## src/rtl/wb_port_arbiter.sv

```systemverilog
// Register-file write-port arbiter: execute has priority, load returns
// wait in a small FIFO, and a busy scoreboard flags pending load targets.
module wb_port_arbiter #(
  parameter int DEPTH = 2,
  parameter int XLEN  = 32
) (
  input  logic            clk,
  input  logic            reset,
  input  logic            ex_valid,
  input  logic [4:0]      ex_rd,
  input  logic [XLEN-1:0] ex_data,
  input  logic            ld_valid,
  input  logic [4:0]      ld_rd,
  input  logic [XLEN-1:0] ld_data,
  output logic            ld_ready,
  input  logic            iss_valid,
  input  logic [4:0]      iss_rd,
  input  logic [4:0]      rs1,
  input  logic [4:0]      rs2,
  output logic            hazard,
  output logic [31:0]     busy,
  output logic            wr_en,
  output logic [4:0]      wr_addr,
  output logic [XLEN-1:0] wr_data
);

  localparam int AW = $clog2(DEPTH);
  localparam logic [AW:0] FULL = (AW+1)'(DEPTH);

  logic [4:0]      f_rd_q   [DEPTH];
  logic [4:0]      f_rd_d   [DEPTH];
  logic [XLEN-1:0] f_data_q [DEPTH];
  logic [XLEN-1:0] f_data_d [DEPTH];

  logic [AW-1:0]   head_q, head_d;
  logic [AW-1:0]   tail_q, tail_d;
  logic [AW:0]     count_q, count_d;
  logic [31:0]     busy_q, busy_d;
  logic            wr_en_q, wr_en_d;
  logic            wr_is_ld_q, wr_is_ld_d;
  logic [4:0]      wr_addr_q, wr_addr_d;
  logic [XLEN-1:0] wr_data_q, wr_data_d;

  logic            push;
  logic            pop;
  logic            sel_v;
  logic [4:0]      sel_rd;
  logic [XLEN-1:0] sel_data;

  always_comb begin
    ld_ready = !reset && (count_q < FULL);
    push     = ld_valid && ld_ready;
    pop      = !ex_valid && (count_q != '0);

    sel_v    = 1'b0;
    sel_rd   = '0;
    sel_data = '0;
    unique case (1'b1)
      ex_valid: begin
        sel_v    = 1'b1;
        sel_rd   = ex_rd;
        sel_data = ex_data;
      end
      pop: begin
        sel_v    = 1'b1;
        sel_rd   = f_rd_q[head_q];
        sel_data = f_data_q[head_q];
      end
      default: ;
    endcase

    f_rd_d   = f_rd_q;
    f_data_d = f_data_q;
    if (push) begin
      f_rd_d[tail_q]   = ld_rd;
      f_data_d[tail_q] = ld_data;
    end

    head_d  = pop  ? head_q + 1'b1 : head_q;
    tail_d  = push ? tail_q + 1'b1 : tail_q;
    count_d = count_q;
    unique case ({push, pop})
      2'b10:   count_d = count_q + 1'b1;
      2'b01:   count_d = count_q - 1'b1;
      default: ;
    endcase

    // Writes to x0 still consume the FIFO entry but never reach the regfile.
    wr_en_d    = sel_v && (sel_rd != 5'd0);
    wr_is_ld_d = pop;
    wr_addr_d  = sel_v ? sel_rd : wr_addr_q;
    wr_data_d  = sel_v ? sel_data : wr_data_q;

    // Clear on the committed load first so a same-cycle issue wins.
    busy_d = busy_q;
    if (wr_en_q && wr_is_ld_q)
      busy_d[wr_addr_q] = 1'b0;
    if (iss_valid && (iss_rd != 5'd0))
      busy_d[iss_rd] = 1'b1;
    busy_d[0] = 1'b0;
  end

  always_ff @(posedge clk) begin
    if (reset) begin
      head_q     <= '0;
      tail_q     <= '0;
      count_q    <= '0;
      busy_q     <= '0;
      wr_en_q    <= 1'b0;
      wr_is_ld_q <= 1'b0;
      wr_addr_q  <= '0;
      wr_data_q  <= '0;
    end else begin
      head_q     <= head_d;
      tail_q     <= tail_d;
      count_q    <= count_d;
      busy_q     <= busy_d;
      wr_en_q    <= wr_en_d;
      wr_is_ld_q <= wr_is_ld_d;
      wr_addr_q  <= wr_addr_d;
      wr_data_q  <= wr_data_d;
    end
  end

  always_ff @(posedge clk) begin
    f_rd_q   <= f_rd_d;
    f_data_q <= f_data_d;
  end

  assign hazard  = busy_q[rs1] | busy_q[rs2];
  assign busy    = busy_q;
  assign wr_en   = wr_en_q;
  assign wr_addr = wr_addr_q;
  assign wr_data = wr_data_q;

endmodule
```

## config.mk

```make
export PLATFORM = asap7
export DESIGN_NAME = wb_port_arbiter
export DESIGN_NICKNAME = d
export VERILOG_FILES = /design/src/rtl/wb_port_arbiter.sv
export SDC_FILE = /design/constraint.sdc
export NUM_CORES = 1
export LEC_CHECK = 0
export ABC_AREA = 0
export BUFFER_PORTS_ARGS = -buffer_cell BUFx2_ASAP7_75t_R
export CORE_MARGIN = 1
export CORE_UTILIZATION = 56
export CORNER = WC
export CTS_CLUSTER_DIAMETER = 20
export DETAILED_ROUTE_END_ITERATION = 6
export PLACE_DENSITY = 0.82
export SETUP_SLACK_MARGIN = 15.0
export SYNTH_ARGS = -nofsm -noshare
export SYNTH_HDL_FRONTEND = slang
export SYNTH_SLANG_ARGS = --single-unit
```

## constraint.sdc

```tcl
# times in ps, capacitances in fF
create_clock -name clk -period 445 [get_ports clk]
set_input_delay 44.5 -clock clk [delete_from_list [all_inputs] [get_ports clk]]
set_output_delay 44.5 -clock clk [all_outputs]
set_load 1 [all_outputs]
```

Word-level counts from Yosys, hierarchy flattened --
Cells that the tools add are included.
Storage, ports and cells: flip-flop bits (word level) 149, output and inout bits 72, word-level logic and storage cells 77
Operators by class: add/sub/neg operators 4, $lt $le $gt $ge 10, equal/unequal tests 2, muxes and demuxes 26, bitwise operators 6, reduce and logical (&&, ||, !) cells 16
Operator list (number):
- 32-bit 2-to-1 mux | 6
- 64-bit bitwise mux | 1
- 32-bit one-hot mux with 2 select lines | 1
- 32-bit AND | 1
- 32-bit demux with 1-bit select | 1
- 32-bit NOT | 1
- 32-bit OR | 1
- 5-bit by 6-bit less-than comparator with 1-bit output, second input constant | 4
- 5-bit 2-to-1 mux | 4
- 1-bit binary-select mux with 5-bit select | 2
- 10-bit bitwise mux | 1
- 1-bit demux with 5-bit select | 2
- 5-bit by 1-bit >= comparator with 1-bit output, second input constant | 2
- 5-bit one-hot mux with 2 select lines | 1
- 5-bit nonzero test | 2
- 1-bit logical AND | 9
- 5-bit demux with 1-bit select | 1
- 1-bit 2-to-1 mux | 5
- 2-bit >= comparator, second input constant | 2
- 1-bit NOT with 2-bit output | 2
- 2-bit one-hot mux with 2 select lines | 1
- 2-bit nonzero test | 2
- 1-bit adder, second input constant | 2
- 2-bit by 1-bit adder with 2-bit output, second input constant | 1
- other kinds (8) | 9

Depth between registers and ports, before layout --
Gate-level depths: netlist of run 1.
depth in word-level cells 9, gate-level depth with buffers 8, depth with buffers taken out 6

Worst setup path before layout of run 1 --
No wires, ideal clock.
path kind reg2out, from register busy_q[3], in the netlist busy[3], to output hazard, arrival 320.4 ps, required time 400.5 ps, slack 80.1 ps, cell stages (with the launch flop) 7, path buffers 0, path through DFFHQNx1 NAND2x1 OA211x2 OR3x1 AND3x1 OR3x1 AO221x1
Between the ends: cells in the longest elaborated chain, start to end 3, elaborated cells between the ends (all ways) 5
Ends and longest elaborated chain:
- start: declaration | line 38 | logic [31:0] busy_q, busy_d;
- start signal: assignment | line 117 | busy_q <= busy_d;
- 1-bit binary-select mux with 5-bit select | line 130 | assign hazard = busy_q[rs1] | busy_q[rs2];
- 1-bit 2-to-1 mux (implied by the code) | line 130
- 1-bit OR * | line 130
- end: declaration | line 20 | output logic hazard,
Every way passes the cells marked *; elsewhere a longest branch is shown, timed or not. The select of a mux whose other input is x is not followed.

Final worst setup path of run 1 --
from register busy_q[25], in the netlist busy[25], to output hazard
The elaborated chain is that of the path after synthesis.

==> impl_metrics.ini, run 1 <==
[die]
die_w_um = 15.7
ioPinCount = 166
dieHeight_um = 15.7
start_util_pct = 57.1
fp-row-count = 50
design.core.area_um2 = 184
dieArea_um2 = 247

[global_route]
grt_pass1_vias = 8291
grt_start_max_net_pins = 75
grt.total_usage_pct = 12.0
grt_first_pass_wirelength_mm = 3.87
gr-total-overflow = 0

[yosys]
syn_nets = 951
async_reset_ff_share_pct = 0
syn_area_per_cell_um2 = 0.123
synth_xor_area_share_pct = 0.457
synth_comb_area_leader = simple AND/OR/NAND/NOR gates
synth-simple-area-share_pct = 25.9
synth_fa_ha_area_share_pct = 0
yosysWarnings = 1
syn_area_um2 = 105
synth-seq-area-share_pct = 41.0
synth_cells = 857
synth-seq-cells = 148
synth-compound-area-share_pct = 24.3
ys.flop_type = DFFHQNx1
yosys.cell_types.count = 26

[sta]
post-route-period-util_pct = 117
fmax_mhz = 1910
setup_ws_ps = -77.3
maxSlewHeadroom_pct = 26.5
finalSetupViolations = 1
worst_pin_slew_ps = 235
maxSlewViolCount = 0
hold_violations = 0
grt_setup_unrepaired = true
period_minus_slack_ps = 522
fin_skew_ps = 7.73

[worst_setup_path]
path_cells = NAND2x1 > OA211x2 > OR3x1 > AO21x1 > AND4x1 > AO221x1 > BUFx3
critical_path.max_fanout = 4
critical_path.max_stage_delay_ps = 101
slowest_stage = DFFHQNx1
crit_family = compound AO/OA/AOI/OAI gates
crit_required_ps = 401
path_buf_inv = 1
end_kind = primary output
cp-start-kind = flip-flop
path_class = flip-flop to primary output
worstPathArrival_ps = 478

[routing]
wirelength_mm = 2.43
num_vias = 8651
via_per_inst = 6.91
m2Wirelength_um = 832
route.detailed.drc = 0
routedWlPerCell_um = 1.94
drtIter0Drc = 227
m4_length_um = 271
drtPass1Iterations = 4
ant_nets = 0
wl_m3_mm = 1.23

[finish]
antenna_cells = 0
fillers = 885
register_area_um2 = 43.2
drive_gt1_share_pct = 40.5
area_delta_synth_final_pct = 26.4
final_cell_mix = BUFx2, DFFHQNx1, NOR2x1
finalInstanceArea_um2 = 133
fin_nets = 1233
fin_cells = 1252
multiInputGateArea_um2 = 53.3
layout_commonest_cell = BUFx2

[pwr]
switchingPower_mw = 0.250
ir_drop_mv = 3.15
clkPwrFrac_pct = 34.6
combPwrFrac_pct = 20.0
p_int_mw = 0.714
switching_share_pct = 25.9
p_seq_share_pct = 45.4
cellPowerDensity_nw_per_um2 = 7250
p_leak_nw = 1630

[placement]
dpl-instance-area_um2 = 117
place_hpwl_mm = 1.64
port_buffers = 164
dp_cells = 1087
gp_congestion = 0.595

[clock_tree]
clk_path_buf_depth = 2
cts_buffers = 17
cts_tree = done
path_clk_slew_ps = 24
clk_latency_ps = 124
cts_root_buf = BUFx4
cts_max_level = 4
cts.sinks = 148

[status]
failed_checks = negative setup slack
outcome = complete, but fails checks

[run]
cap_viol_max_count = 0

[hold_path]
hp-class = input pin to flip-flop
## metal layers
metal  GRT usage, %  part of all wire (%)
M7                0                     0
M6                0                     0
M5             3.50                   3.7
M4             4.01                    11
M3             25.8                    51
M2             24.8                    34
## registers in the layout (all words and copies together) (netlist names)
signal	flops
tail_q	1
wr_data	32
busy	31
count_q	2
wr_is_ld_q	1
wr_addr	5
f_data_q	64
head_q	1
wr_en	1
f_rd_q	10
## logic make-up after synthesis
| family | Yosys count |
|---|---|
| and+or+nand+nor | 309 |
| other | 1 |
| DFF | 148 |
| buffers and inverters | 142 |
| xor gates and xnor gates | 3 |
| AOI/OAI and AO/OA | 254 |
## per-stage QoR
stage	setup TNS [ps]	power, mW	setup slack, ps	util, %	hold slack [ps]
global placement	0	0.621	11.1	63.5	84.5
global route	-90.4	0.990	-90.4	72.2	0.459
CTS	-78.9	0.965	-78.9	71.9	0.662
finish	-77.3	0.966	-77.3	72.2	7.30
detailed placement	0	0.623	7.34	63.5	85.2
floorplan	0	0.590	80.1	-	57.2
## area by class of cell
class,instances,area share (%)
well taps,100,2.19
multi-input cells,566,40.0
tie cells,1,0.0328
inverters,87,2.92
repair buffers,318,17.7
clock inverters,6,0.558
clock buffers,26,4.17
flip-flops and latches,148,32.4
## cells in the mapped netlist (3+ instances only)
cell type,number,area share [%]
OR3x1,23,1.9
OR4x1,9,0.87
BUFx6f,3,0.42
BUFx4f,8,0.89
NOR2x1,133,11
AOI21x1,11,1.2
DFFHQNx1,148,41
AND2x2,12,1.0
OA21x2,62,6.0
INVx1,86,3.6
OA211x2,26,2.9
OR2x2,8,0.66
AO21x1,115,9.6
AND3x1,20,1.7
XNOR2x2,3,0.46
NAND2x1,102,8.5
BUFx2,40,2.8
AO32x1,36,4.0
## path summary, 6_finish.rpt
| kind | to | slack, ps | depth (start not counted) | startpoint |
|---|---|---|---|---|
| max reg2reg | wr_data[3]$_SDFFE_PP0P_ | 47 | 5 | count_q[0]$_SDFFE_PP0P_ |
| min reg2reg | busy[4]$_SDFF_PP0_ | 100 | 2 | busy[4]$_SDFF_PP0_ |
| max | hazard | -77 | 7 | busy[25]$_SDFF_PP0_ |
| min | f_data_q[21]$_DFFE_PP_ | 7 | 4 | ld_data[21] |
## tightest hold or removal path: stages
cell,delay [ps]
BUFx2,23
BUFx2,26
BUFx2,28
AO21x1,30
## timing repair
item / in CTS / in global routing
pin swaps: 8 / 6
setup buffers: 12 / 3
gates resized for setup: 1 / 2
hold buffers: 114 / 4
hold endpoints to repair: 120 / 5
setup endpoints to repair: 1 / 1
## power groups by stage
| stage | combinational, mW | sequential [mW] | clock [mW] |
|---|---|---|---|
| final | 0.193 | 0.439 | 0.334 |
| after global routing | 0.203 | 0.442 | 0.346 |
| after CTS | 0.190 | 0.438 | 0.336 |
| after detailed placement | 0.176 | 0.448 | 0 |
| after global placement | 0.174 | 0.447 | 0 |
| after floorplan | 0.146 | 0.444 | 0 |
Note: power is estimated with default switching activity, not from simulation.
==> run 2: changes to the inputs <==
- CORE_MARGIN: 1 -> 1.5
- CTS_CLUSTER_DIAMETER: 20 -> 8
- GPL_ROUTABILITY_DRIVEN: not set -> 0
==> impl_metrics.ini, run 2 (synthesized netlist as in run 1, its figures left out) <==
[hold_path]
min_from = iss_rd[0]
hold_end = busy[24]$_SDFF_PP0_
hold_depth = 4
hp-class = input pin to flip-flop

[worst_setup_path]
reg2regPathDepth = 5
cp-start-kind = flip-flop
end_kind = primary output
r2r_end = wr_data[1]$_SDFFE_PP0P_
r2r_slack_ps = 44
crit_cells = 7
critical_path.max_stage_delay_ps = 89
path_class = flip-flop to primary output
r2r-start = count_q[0]$_SDFFE_PP0P_
worstPathArrival_ps = 473
path_cells = BUFx2 > OR2x2 > OA211x2 > OR3x1 > AOI21x1 > AO221x1 > BUFx3
path_buf_inv = 2
slowest_stage = DFFHQNx1
critical_path.max_fanout = 3
cp-startpoint = busy[12]$_SDFF_PP0_
crit_family = compound AO/OA/AOI/OAI gates
crit_required_ps = 401

[finish]
finalInstanceArea_um2 = 132
final_cell_mix = BUFx2, DFFHQNx1, NOR2x1
fin_nets = 1230
layout_commonest_cell = BUFx2
regMostFlops = f_data_q
largest_register_ffs = 64
antenna_cells = 0
utilization_pct = 71.7
fin_cells = 1247
fillers = 894
register_area_um2 = 43.2
drive_gt1_share_pct = 40.3
area_delta_synth_final_pct = 25.5
multiInputGateArea_um2 = 53.3

[status]
outcome = complete, but fails checks
failed_checks = negative setup slack

[clock_tree]
cts_tree = done
cts_max_level = 4
path_clk_slew_ps = 22
cts_root_buf = BUFx4
clk_path_buf_depth = 2
cts_buffers = 17
clk_latency_ps = 123
cts.sinks = 148

[routing]
ant_nets = 0
route.detailed.drc = 0
drtPass1Iterations = 4
num_vias = 8725
routedWlPerCell_um = 2.01
via_per_inst = 7.00
wirelength_mm = 2.51
drtIter0Drc = 182

[sta]
post-route-period-util_pct = 116
maxSlewViolCount = 0
setup_ws_ps = -73.0
hold_violations = 0
maxSlewHeadroom_pct = 22.9
worst_pin_slew_ps = 247
grt_setup_unrepaired = true
fmax_mhz = 1930
hold_slack_ps = 6.22
period_minus_slack_ps = 518
fin_setup_tns_ps = -73.0
fin_skew_ps = 8.78
finalSetupViolations = 1

[placement]
dp_cells = 1088
place_ws_ps = 7.78
dpl-instance-area_um2 = 117
place_hpwl_mm = 1.72
port_buffers = 164

[die]
start_util_pct = 57.1
fp-row-count = 50
die_w_um = 16.7
dieHeight_um = 16.7
design.core.area_um2 = 184
ioPinCount = 166
dieArea_um2 = 279

[global_route]
grt_pass1_vias = 8190
grt_first_pass_wirelength_mm = 3.94
grt_start_max_net_pins = 75
grt.total_usage_pct = 10.7
gr-total-overflow = 0

[pwr]
cellPowerDensity_nw_per_um2 = 7060
power_mw = 0.934
p_leak_nw = 1620
ir_drop_mv = 3.42

[run]
cap_viol_max_count = 0
## run 2: worst max path at each step
stage	slack, ps	to
after floorplan	80	hazard
after global placement	11	hazard
after detailed placement	8	hazard
after CTS	-74	hazard
after global routing	-88	hazard
final	-73	hazard
## run 2: per-layer routing
metal	vias to the layer above	global-route usage (%)	share of wire [%]	routed length, um
M7	-	0	0	0
M6	0	0	0.16	4
M5	2	3.39	3.9	98
M4	104	3.56	12	292
M3	623	22.4	49	1240
M2	4579	22.4	35	876
M1	3417	-	-	-
## run 2: layout make-up
cell class	count	area share [%]
Clock buffer	26	3.82
Clock inverter	4	0.265
Inverter	87	2.94
Multi-Input combinational cell	566	40.3
Sequential cell	148	32.7
Tap cell	100	2.21
Tie cell	1	0.0331
Timing Repair Buffer	315	17.7
## run 2: report_power, final
group	leakage [nW]	internal (mW)	total [mW]	switching, mW
sequential	423	0.396	0.439	0.0427
combinational	1090	0.108	0.194	0.0845
clock	109	0.185	0.301	0.116
total	1620	0.689	0.934	0.243
## run 2: what timing repair did
action                     in CTS  in global routing
hold endpoints to repair      120                  0
hold buffers                  114                  0
pin swaps                      11                  2
setup endpoints to repair       1                  1
setup buffers                  13                  2
resized for setup               2                  1
## run 2: worst register-to-register path, stage by stage, from the launching register on
cell and delay (ps):
DFFHQNx1 94, INVx1 43, OA21x2 95, BUFx6f 65
AO32x1 48, OA21x2 34
==> run 3: changes to the inputs <==
- CORE_ASPECT_RATIO: not set -> 1.1
==> impl_metrics.ini, run 3 (synthesized netlist as in run 1, its figures left out) <==
[status]
outcome = complete, but fails checks
failed_checks = negative setup slack

[finish]
largest_register_ffs = 64
drive_gt1_share_pct = 40.4
layout_commonest_cell = BUFx2
area_delta_synth_final_pct = 27.7
fillers = 834
utilization_pct = 73.6
finalInstanceArea_um2 = 135
final_cell_mix = BUFx2, DFFHQNx1, NOR2x1
multiInputGateArea_um2 = 53.3
register_area_um2 = 43.2
antenna_cells = 0
regMostFlops = f_data_q
fin_nets = 1231

[die]
dieHeight_um = 17.4
die_w_um = 16.1
design.core.area_um2 = 183
fp-row-count = 52
dieArea_um2 = 279
ioPinCount = 166
start_util_pct = 57.7

[global_route]
gr-total-overflow = 0
grt_pass1_vias = 8072
grt.total_usage_pct = 10.6
grt_start_max_net_pins = 75
grt_first_pass_wirelength_mm = 3.91

[placement]
place_hpwl_mm = 1.69
port_buffers = 164
place_ws_ps = 7.80
dpl-instance-area_um2 = 118

[clock_tree]
clk_path_buf_depth = 2
cts_max_level = 4
cts.sinks = 148
cts_buffers = 17
path_clk_slew_ps = 25
clk_latency_ps = 125
cts_tree = done
cts_root_buf = BUFx4

[sta]
hold_violations = 0
grt_setup_unrepaired = true
finalSetupViolations = 1
maxSlewViolCount = 0
fmax_mhz = 1910
worst_pin_slew_ps = 237
fin_skew_ps = 8.63
post-route-period-util_pct = 118
period_minus_slack_ps = 523
setup_ws_ps = -78.4
hold_slack_ps = 6.75
maxSlewHeadroom_pct = 25.9

[pwr]
p_leak_nw = 1650
switching_share_pct = 25.5
cellPowerDensity_nw_per_um2 = 7480
clkPwrFrac_pct = 37.2
combPwrFrac_pct = 19.2
p_int_mw = 0.748
switchingPower_mw = 0.256
p_seq_share_pct = 43.6
ir_drop_mv = 3.45

[routing]
ant_nets = 0
num_vias = 8563
route.detailed.drc = 0
routedWlPerCell_um = 1.98
drtIter0Drc = 186
wirelength_mm = 2.49
via_per_inst = 6.83
drtPass1Iterations = 4

[worst_setup_path]
reg2regPathDepth = 5
worstPathArrival_ps = 479
path_buf_inv = 1
crit_required_ps = 401
r2r-start = count_q[0]$_SDFFE_PP0P_
path_cells = NAND2x1 > OA211x2 > OR3x1 > AO21x1 > AND4x1 > AO221x1 > BUFx3
cp-startpoint = busy[27]$_SDFF_PP0_
critical_path.max_fanout = 4
crit_family = compound AO/OA/AOI/OAI gates
r2r_slack_ps = 52
r2r_end = wr_data[16]$_SDFFE_PP0P_
end_kind = primary output
path_class = flip-flop to primary output
crit_cells = 7
cp-start-kind = flip-flop
critical_path.max_stage_delay_ps = 104
crit_path_end = hazard
slowest_stage = DFFHQNx1

[hold_path]
hp-class = input pin to flip-flop
min_from = ld_data[11]

[run]
cap_viol_max_count = 0
[run 3: final cells by class]
type / instances / share of cell area (%)
Timing Repair Buffer: 316 / 17.5
Clock buffer: 26 / 4.67
Tie cell: 1 / 0.0325
Sequential cell: 148 / 32.1
Tap cell: 104 / 2.25
Clock inverter: 6 / 0.943
Inverter: 87 / 2.89
Multi-Input combinational cell: 566 / 39.6
[run 3: worst min-delay path: cells and delay by family]
family	cells	cell delay, ps
AO/OA/AOI/OAI	1	30
buffers and inverters	3	77
[run 3: per-stage QoR]
step | std cells | TNS [ps] | power [mW]
5_1_grt | 1254 | -92.3 | 1.03
6_report | 1254 | -78.4 | 1.01
3_5_place_dp | 1093 | 0 | 0.624
2_1_floorplan | 857 | 0 | 0.590
4_1_cts | 1244 | -80.8 | 1.00
3_3_place_gp | 1093 | 0 | 0.621
[run 3: per-layer routing]
layer	share of wire (%)	track usage [%]	wire, um	vias to the layer above
M1	-	-	-	3421
M2	35	21.8	861	4417
M3	51	22.9	1260	622
M4	11	3.71	280	103
M5	3.6	3.03	89	0
M6	0	0	0	0
M7	0	0	0	-
[run 3: power groups by stage]
stage | Sequential [mW] | Combinational (mW) | Clock (mW)
floorplan | 0.444 | 0.146 | 0
global placement | 0.447 | 0.175 | 0
detailed placement | 0.447 | 0.176 | 0
CTS | 0.438 | 0.191 | 0.375
global route | 0.441 | 0.203 | 0.385
finish | 0.438 | 0.193 | 0.374
[run 3: worst min path at each step]
stage	endpoint	cells after the start
floorplan	f_data_q[32]$_DFFE_PP_	1
global placement	f_data_q[57]$_DFFE_PP_	2
detailed placement	f_data_q[43]$_DFFE_PP_	2
CTS	f_data_q[43]$_DFFE_PP_	4
global route	f_data_q[11]$_DFFE_PP_	4
finish	f_data_q[43]$_DFFE_PP_	4
[run 3: what timing repair did]
action                                 in CTS  in global routing
hold buffers                              114                  4
pin swaps                                   4                  9
gates resized for setup                     1                  2
setup endpoints to repair                   1                  1
setup buffers                               5                  6
endpoints found under the hold margin     120                  6
